$ cat src/rtl/mult_pkg.sv
// Shared types and constants for the round-robin shift-and-add multiplier sequencer.
package mult_pkg;

    // Default operand width; the product is twice this wide.
    localparam int unsigned MultWidth = 8;

    // Sequencer states.
    typedef enum logic [2:0] {
        StIdle,
        StLoad,
        StAdd,
        StShift,
        StDone
    } state_e;

    // Index of one of the two requesters.
    typedef logic req_idx_t;

endpackage

$ cat src/rtl/rr_arbiter2.sv
// Two-way round-robin winner select with a last-grant pointer.
// When update_i is high the pointer is taken as already advanced to grant_i,
// so a decision made in the same cycle as the update favours the other requester.
module rr_arbiter2
    import mult_pkg::*;
(
    input  logic       clock,
    input  logic       n_rst,
    input  logic [1:0] req_i,
    input  logic       update_i,
    input  req_idx_t   grant_i,
    output logic       valid_o,
    output req_idx_t   winner_o
);

    req_idx_t last_q;
    req_idx_t last_d;

    // Winner select: on contention pick the requester not granted last.
    always_comb begin
        last_d   = update_i ? grant_i : last_q;
        valid_o  = |req_i;
        winner_o = (req_i == 2'b11) ? ~last_d : req_i[1];
    end

    // Last-grant pointer; reset value makes requester 0 win first contention.
    always_ff @(posedge clock or negedge n_rst) begin
        if (!n_rst) begin
            last_q <= 1'b1;
        end else begin
            last_q <= last_d;
        end
    end

endmodule

$ cat src/rtl/mult_arbiter.sv
// Round-robin sharing of one shift-and-add multiplier datapath between two
// requesters. Grants the datapath, sequences WIDTH add/shift iterations and
// returns the 2*WIDTH product with a one-cycle done pulse.
// Optional: MULT_ZERO_BYPASS_EN skips the datapath when either operand is zero.
module mult_arbiter
    import mult_pkg::*;
#(
    parameter int unsigned WIDTH = MultWidth
) (
    input  logic               clock,
    input  logic               n_rst,
    input  logic [1:0]         req,
    input  logic [WIDTH-1:0]   m0_in,
    input  logic [WIDTH-1:0]   q0_in,
    input  logic [WIDTH-1:0]   m1_in,
    input  logic [WIDTH-1:0]   q1_in,
    output logic [1:0]         ack,
    output logic [1:0]         done,
    output logic [2*WIDTH-1:0] product,
    output logic               busy,
    output logic               dp_reset,
    output logic               dp_load_m,
    output logic               dp_add,
    output logic               dp_shift,
    output logic [WIDTH-1:0]   dp_m,
    output logic [WIDTH-1:0]   dp_q,
    input  logic               dp_q0,
    input  logic [2*WIDTH-1:0] dp_aq
);

    localparam int unsigned CNT_W = $clog2(WIDTH) + 1;

`ifdef MULT_ZERO_BYPASS_EN
    localparam bit ZeroBypass = 1'b1;
`else
    localparam bit ZeroBypass = 1'b0;
`endif

    state_e             state_q, state_d;
    logic [CNT_W-1:0]   cnt_q, cnt_d, cnt_inc;
    req_idx_t           winner_q, winner_d;
    logic               zero_q, zero_d;
    logic               carry_q, carry_d;
    logic [WIDTH-1:0]   m_q, m_d;
    logic [2*WIDTH-1:0] product_q, product_d;

    logic               arb_valid;
    req_idx_t           arb_winner;
    logic               arb_update;
    logic               take;

    logic [WIDTH-1:0]   win_m, win_q, cand_m, cand_q;
    logic [WIDTH:0]     add_sum;
    logic [2*WIDTH-1:0] post_shift;

    // A DONE cycle doubles as an arbitration cycle so a waiting request is
    // granted immediately after the result is returned.
    assign arb_update = (state_q == StDone);

    rr_arbiter2 u_rr_arbiter2 (
        .clock    (clock),
        .n_rst    (n_rst),
        .req_i    (req),
        .update_i (arb_update),
        .grant_i  (winner_q),
        .valid_o  (arb_valid),
        .winner_o (arb_winner)
    );

    // Operand muxes, carry prediction and the post-shift A:Q value. The last
    // shift lands in the datapath on the same edge the product is captured,
    // so the shifted value (with the final carry) is formed here.
    always_comb begin
        win_m      = winner_q ? m1_in : m0_in;
        win_q      = winner_q ? q1_in : q0_in;
        cand_m     = arb_winner ? m1_in : m0_in;
        cand_q     = arb_winner ? q1_in : q0_in;
        add_sum    = {1'b0, dp_aq[2*WIDTH-1:WIDTH]} + {1'b0, m_q};
        post_shift = (2*WIDTH)'({carry_q, dp_aq} >> 1);
        cnt_inc    = cnt_q + CNT_W'(1);
    end

    // Next-state and output decode.
    always_comb begin
        state_d   = state_q;
        cnt_d     = cnt_q;
        winner_d  = winner_q;
        zero_d    = zero_q;
        carry_d   = carry_q;
        m_d       = m_q;
        product_d = product_q;
        take      = 1'b0;
        ack       = 2'b00;
        done      = 2'b00;
        dp_reset  = 1'b0;
        dp_load_m = 1'b0;
        dp_add    = 1'b0;
        dp_shift  = 1'b0;
        dp_m      = '0;
        dp_q      = '0;

        unique case (state_q)
            StIdle: begin
                take = arb_valid;
            end
            StLoad: begin
                ack[winner_q] = 1'b1;
                cnt_d         = '0;
                carry_d       = 1'b0;
                if (zero_q) begin
                    product_d = '0;
                    state_d   = StDone;
                end else begin
                    dp_reset  = 1'b1;
                    dp_load_m = 1'b1;
                    dp_m      = win_m;
                    dp_q      = win_q;
                    m_d       = win_m;
                    state_d   = StAdd;
                end
            end
            StAdd: begin
                dp_add  = dp_q0;
                carry_d = dp_q0 & add_sum[WIDTH];
                state_d = StShift;
            end
            StShift: begin
                dp_shift = 1'b1;
                cnt_d    = cnt_inc;
                if (cnt_inc < CNT_W'(WIDTH)) begin
                    state_d = StAdd;
                end else begin
                    product_d = post_shift;
                    state_d   = StDone;
                end
            end
            StDone: begin
                done[winner_q] = 1'b1;
                state_d        = StIdle;
                take           = arb_valid;
            end
            default: begin
                state_d = StIdle;
            end
        endcase

        if (take) begin
            winner_d = arb_winner;
            zero_d   = ZeroBypass && ((cand_m == '0) || (cand_q == '0));
            state_d  = StLoad;
        end
    end

    // State, counter and result registers.
    always_ff @(posedge clock or negedge n_rst) begin
        if (!n_rst) begin
            state_q   <= StIdle;
            cnt_q     <= '0;
            winner_q  <= 1'b0;
            zero_q    <= 1'b0;
            carry_q   <= 1'b0;
            m_q       <= '0;
            product_q <= '0;
        end else begin
            state_q   <= state_d;
            cnt_q     <= cnt_d;
            winner_q  <= winner_d;
            zero_q    <= zero_d;
            carry_q   <= carry_d;
            m_q       <= m_d;
            product_q <= product_d;
        end
    end

    assign product = product_q;
    assign busy    = (state_q != StIdle);

endmodule

$ cat config.mk
export PLATFORM = ihp-sg13g2
export DESIGN_NAME = mult_arbiter
export DESIGN_NICKNAME = d
export VERILOG_FILES = /design/src/rtl/mult_pkg.sv /design/src/rtl/rr_arbiter2.sv /design/src/rtl/mult_arbiter.sv
export SDC_FILE = /design/constraint.sdc
export NUM_CORES = 1
export LEC_CHECK = 0
export ABC_AREA = 0
export BUFFER_PORTS_ARGS = -buffer_cell sg13g2_buf_2
export CAP_MARGIN = 20
export CORE_MARGIN = 22
export CORE_UTILIZATION = 48
export CTS_CLUSTER_SIZE = 4
export DETAILED_ROUTE_END_ITERATION = 6
export GPL_ROUTABILITY_DRIVEN = 0
export PLACE_DENSITY = 0.89
export SLEW_MARGIN = 40
export SYNTH_ARGS = -nofsm -noshare
export SYNTH_HDL_FRONTEND = slang
export SYNTH_HIERARCHICAL = 1
export SYNTH_SLANG_ARGS = --single-unit
export TNS_END_PERCENT = 100
$ cat constraint.sdc
create_clock -name clock -period 1.3 [get_ports clock]
set_input_delay 0.195 -clock clock [delete_from_list [all_inputs] [get_ports clock]]
set_output_delay 0.195 -clock clock [all_outputs]
set_load 0.1 [all_outputs]
* Word level (Yosys, flattened, before mapping)
Cells that the tools add are included.
Widths: inputs -> output; s select.
** Cells by class
- Add/subtract/negate cells :: 2
- Equality and inequality tests :: 7
- Bitwise operators :: 3
- Muxes and demuxes :: 21
- Reductions and logical operators :: 8
- Order comparisons :: 3
** Operators by type and width (count)
- $mux 16 :: 2
- $mux 8 :: 4
- $pmux 3 s4 :: 1
- $add 8x8->9 :: 1
- $pmux 4 s2 :: 1
- $mux 1 :: 7
- $eq 3x2->1 const B :: 2
- $mux 3 :: 2
- $add 4x1->4 const B :: 1
- $lt 4x4->1 const B :: 1
- $mux 2 :: 2
- $ne 2x2->1 const B :: 2
- $reduce_bool 2->1 :: 2
- $reduce_or 2->1 :: 2
- $eq 3x1->1 const B :: 1
- $eq 3x3->1 const B :: 1
- $logic_not 3->1 :: 1
- $reduce_and 3->1 :: 1
- $reduce_bool 3->1 :: 1
- $eq 2x2->1 const B :: 1
- $lt 1x2->1 const B :: 1
- $not 1->1 :: 2
- $pmux 1 s2 :: 1
- $and 1x1->1 :: 1
- 3 further kinds :: 3
** Word-level totals
- Register bits after elaboration :: 34
- Output and inout bits :: 41
- Bits of input ports :: 53

* Longest topological paths before layout
- Depth after elaboration :: 5
- Gate-level depth with buffers :: 6
- Mapped depth without buffers :: 6

* Hierarchy
Netlist, hierarchy kept.
** Modules (own cells, without submodules)
- mult_arbiter :: cells each 176, area each 3160.5 um^2, times used 1
- rr_arbiter2 :: cells each 7, area each 101.6 um^2, times used 1

* Worst setup path before layout
Ideal clock, no wire load.
- Path type :: reg-to-output
- From :: reg state_q[0]
- To :: out ack[1]
- Arrival time :: 1383 ps
- Path slack :: -278 ps
- Buffers on the path :: 1
- Stages on the path, launching flop included :: 6
- Cells stage by stage :: dfrbpq_1 > nor2b_2 > nand2_2 > buf_4 > inv_1 > and2_1
** Between the ends
- Cells in the longest elaborated chain, start to end :: 2
** Ends and longest elaborated chain
- from (decl) :: line mult_arbiter.sv:39 : state_e state_q, state_d;
- from (signal assigned) :: line mult_arbiter.sv:157 : state_q <= StIdle;
- from (signal assigned) :: line mult_arbiter.sv:165 : state_q <= state_d;
- $eq 3x1->1 :: line mult_arbiter.sv:102 : unique case (state_q)
- $mux 2 :: line mult_arbiter.sv:102
- to (decl) :: line mult_arbiter.sv:17 : output logic [1:0] ack,
No other way between the ends.

* Worst setup path in the final report
- From :: reg state_q[0]
- To :: out dp_m[7]
** Between the ends
- Cells in the longest elaborated chain, start to end :: 2
** Ends and longest elaborated chain
- $eq 3x1->1 :: line mult_arbiter.sv:102
- $mux 8 :: line mult_arbiter.sv:102
- to (decl) :: line mult_arbiter.sv:25 : output logic [WIDTH-1:0] dp_m,
No other way between the ends.

==> results.py <==
metrics = {
    "global_routing": {
        "antenna_found_initial": 0,
        "grt_pass1_vias": 1673,
        "grt_usage_pct": 6.687,
        "grt_pass1_wl_mm": 11.48,
        "globalRouteOverflowTotal": 0,
        "grt_max_degree": 9,
    },
    "timing": {
        "period_minus_slack_ns": 1.236,
        "hold_viol_final": 0,
        "max_slew_margin_pct": 91.01,
        "fin_skew_ns": 0.004817,
        "clock.fmax_mhz": 808.8,
        "drv_fanout": 0,
        "worst_pin_slew_ns": 0.2254,
        "slew_violations": 0,
        "setup_tns_ns": 0,
        "fin_crit_sh_pct": 95.11,
        "setup_viol": 0,
    },
    "floorplan": {
        "die_h_um": 126.4,
        "nWellTaps": 0,
        "rows": 21,
        "core_um2": 6516,
        "dieArea_um2": 15990,
        "pin_count": 94,
        "die_w_um": 126.4,
        "initial_core_util_pct": 50.07,
    },
    "routing": {
        "postRouteAntennaNets": 0,
        "drc": 0,
        "post_drt_wl_per_cell_um": 25.57,
        "first_pass_iters": 4,
        "route.vias.total": 1602,
        "first_iter_violations": 65,
        "routed_via_density": 5.218,
        "drt-total-wl_mm": 7.851,
    },
    "yosys": {
        "syn_inst": 183,
        "syn_avg_cell_area_um2": 17.83,
        "ys_seq_elements": 34,
        "ys_types": 31,
        "synthTopCellsByArea": "dfrbpq_1 (51%), mux2_1 (5.0%), mux2_2 (4.9%)",
        "netlist_area_um2": 3262,
        "synth_top_area_share_pct": 51.06,
        "syn-num-nets": 236,
        "ys_seq_area_share_pct": 51.06,
        "synthFlopType": "dfrbpq_1",
        "ys_warn_count": 4,
        "yosys.area.top_type": "dfrbpq_1",
    },
    "pwr": {
        "p_switching_w": 0.002741,
        "seq_power_share_pct": 37.4,
        "p_total_w": 0.006258,
        "max-vdd-ir-drop_mv": 14.59,
        "power.density_nw_per_um2": 1308,
        "pwr-share-comb_pct": 54.3,
        "p_leak_nw": 153.2,
        "switching_share_pct": 43.81,
        "clkPwrFrac_pct": 8.3,
        "internal_power_w": 0.003516,
    },
    "clock_tree": {
        "clk_latency_ns": 0.21,
        "root_buffer": "buf_4",
        "h-tree-depth": 3,
        "cts_tree": "done",
        "cts_sinks": 34,
        "path_clk_slew_ns": 0.04,
        "hold_buffers": 0,
        "cts_buffer_depth": 2,
        "cts_made_buffers": 9,
    },
    "critical_path": {
        "crit_fanout": 7,
        "worstSetupPathType": "reg2out",
        "required_ns": 1.11,
        "crit_path_end_kind": "output pin",
        "critPathLaunchType": "register",
        "critPathArrivalTime_ns": 1.04,
    },
    "job": {
        "drv_cap": 0,
    },
    "run_status": {
        "status": "finished, final reports clean",
    },
    "worst_hold_path": {
        "hold_class": "in2reg",
    },
    "placement": {
        "portBuffers": 92,
        "dp.final_hpwl_mm": 6.448,
    },
    "finish": {
        "drive_gt1_share_pct": 46.58,
        "syn_to_final_growth_pct": 46.61,
        "fill_cells": 292,
        "num_antenna_cells": 0,
        "final_nets": 355,
    },
}
## cells in the mapped netlist, types with 2 or more instances
cell type,number
nand2_2,2
nor2b_1,17
or2_1,3
buf_1,2
o21ai_1,4
nor3_1,2
a21o_1,11
mux2_1,9
buf_2,4
nor2_1,19
inv_1,7
mux2_2,8
nor2_2,3
nand2b_1,6
a22oi_1,5
nand2_1,9
dfrbpq_1,34
and2_1,4
a21oi_1,17
nand3_1,6
## layer usage
metal   routed length, um  share of wire [%]  up-vias  track usage (%)
Metal5                  0                  0        -                0
Metal4                 73               0.93        0                0
Metal3               3953                 50       24            11.53
Metal2               3824                 49      684            15.70
Metal1                  -                  -      894                -
## layout make-up
type	count	area, um^2	share of cell area, %
clock buffers	10	137.9	2.883
clock inverters	6	32.66	0.6829
inverters	7	47.17	0.9863
multi-input cells	133	1470	30.73
flip-flops and latches	34	1671	34.94
repair buffers	117	1424	29.78
## critical path, stage by stage, from the launching register on
cell      delay (ns)
dfrbpq_2        0.21
nor2b_2         0.12
nand2_2         0.06
buf_4           0.10
buf_1           0.10
nor2_2          0.12
buf_16          0.12
## registers in the layout, indices dropped and copies added, names as in the netlist
name	cells
carry_q	1
cnt_q	4
m_q	8
product	16
state_q	3
u_rr_arbiter2/last_q	1
winner_q	1
## path summary, 6_finish.rpt
| check | slack (ns) | end | startpoint | cells after the start |
|---|---|---|---|---|
| hold reg to reg | 0.30 | u_rr_arbiter2/last_q | u_rr_arbiter2/last_q | 2 |
| setup reg to reg | 0.15 | product[0] | state_q[0] | 6 |
| setup / recovery | 0.06 | dp_m[7] | state_q[0] | 6 |
| min in group asynchronous | 0.21 | product[8] | n_rst | 1 |
| hold / removal | 0.18 | product[4] | dp_aq[5] | 2 |
| max in group asynchronous | 0.81 | m_q[7] | n_rst | 2 |
## placed cells by master (no fill, tap or decap), types with 2 or more instances in the layout
| cell type | n |
|---|---|
| nand2b_1 | 6 |
| mux2_1 | 9 |
| dfrbpq_2 | 3 |
| a21oi_1 | 17 |
| buf_1 | 18 |
| nor2b_1 | 16 |
| a21o_1 | 11 |
| buf_4 | 20 |
| nor3_1 | 2 |
| inv_2 | 2 |
| dfrbpq_1 | 31 |
| nand2_2 | 2 |
| or2_1 | 3 |
| buf_16 | 6 |
| mux2_2 | 8 |
| nor2_2 | 14 |
| nand3_1 | 6 |
| nand2_1 | 9 |
| and2_1 | 3 |
| buf_2 | 75 |
| nor2_1 | 8 |
| a22oi_1 | 5 |
| buf_8 | 8 |
| o21ai_1 | 4 |
| inv_1 | 10 |
| nor2b_2 | 2 |
## power groups by stage
stage | Combinational, W | Clock (W) | Sequential, W
6_report | 0.00340 | 0.000519 | 0.00234
5_1_grt | 0.00356 | 0.000584 | 0.00239
4_1_cts | 0.00331 | 0.000532 | 0.00234
3_5_place_dp | 0.00318 | 0 | 0.00236
3_3_place_gp | 0.00313 | 0 | 0.00234
2_1_floorplan | 0.00164 | 0 | 0.00312
## metrics by stage
step | util (%) | setup WS (ns) | cell area (um^2) | cells | hold WS, ns
global placement | 67.03 | 0.1368 | 4367 | 284 | 0.2830
detailed placement | 67.03 | 0.1240 | 4367 | 284 | 0.2850
floorplan | - | -0.1239 | 3299 | 183 | 0.2666
global route | 73.41 | -0.01153 | 4783 | 307 | 0.1607
CTS | 71.85 | -0.02114 | 4681 | 302 | 0.1690
finish | 73.41 | 0.06363 | 4783 | 307 | 0.1794
## timing repair
action,in CTS,in global routing
setup buffers,2,5
gates cloned,0,0
gates resized for setup,23,10
pin swaps,1,1
setup endpoints to repair,20,22
## kinds of logic after synthesis
logic type,after synthesis,share of synthesized area (%)
flip-flops,34,51.06
XOR/XNOR,2,0.8899
multiplexers,17,9.900
AND/OR/NAND/NOR,76,20.64
AO/OA/AOI/OAI,38,12.23
buffers and inverters,16,5.284
Note: power is estimated with default switching activity, not from simulation.
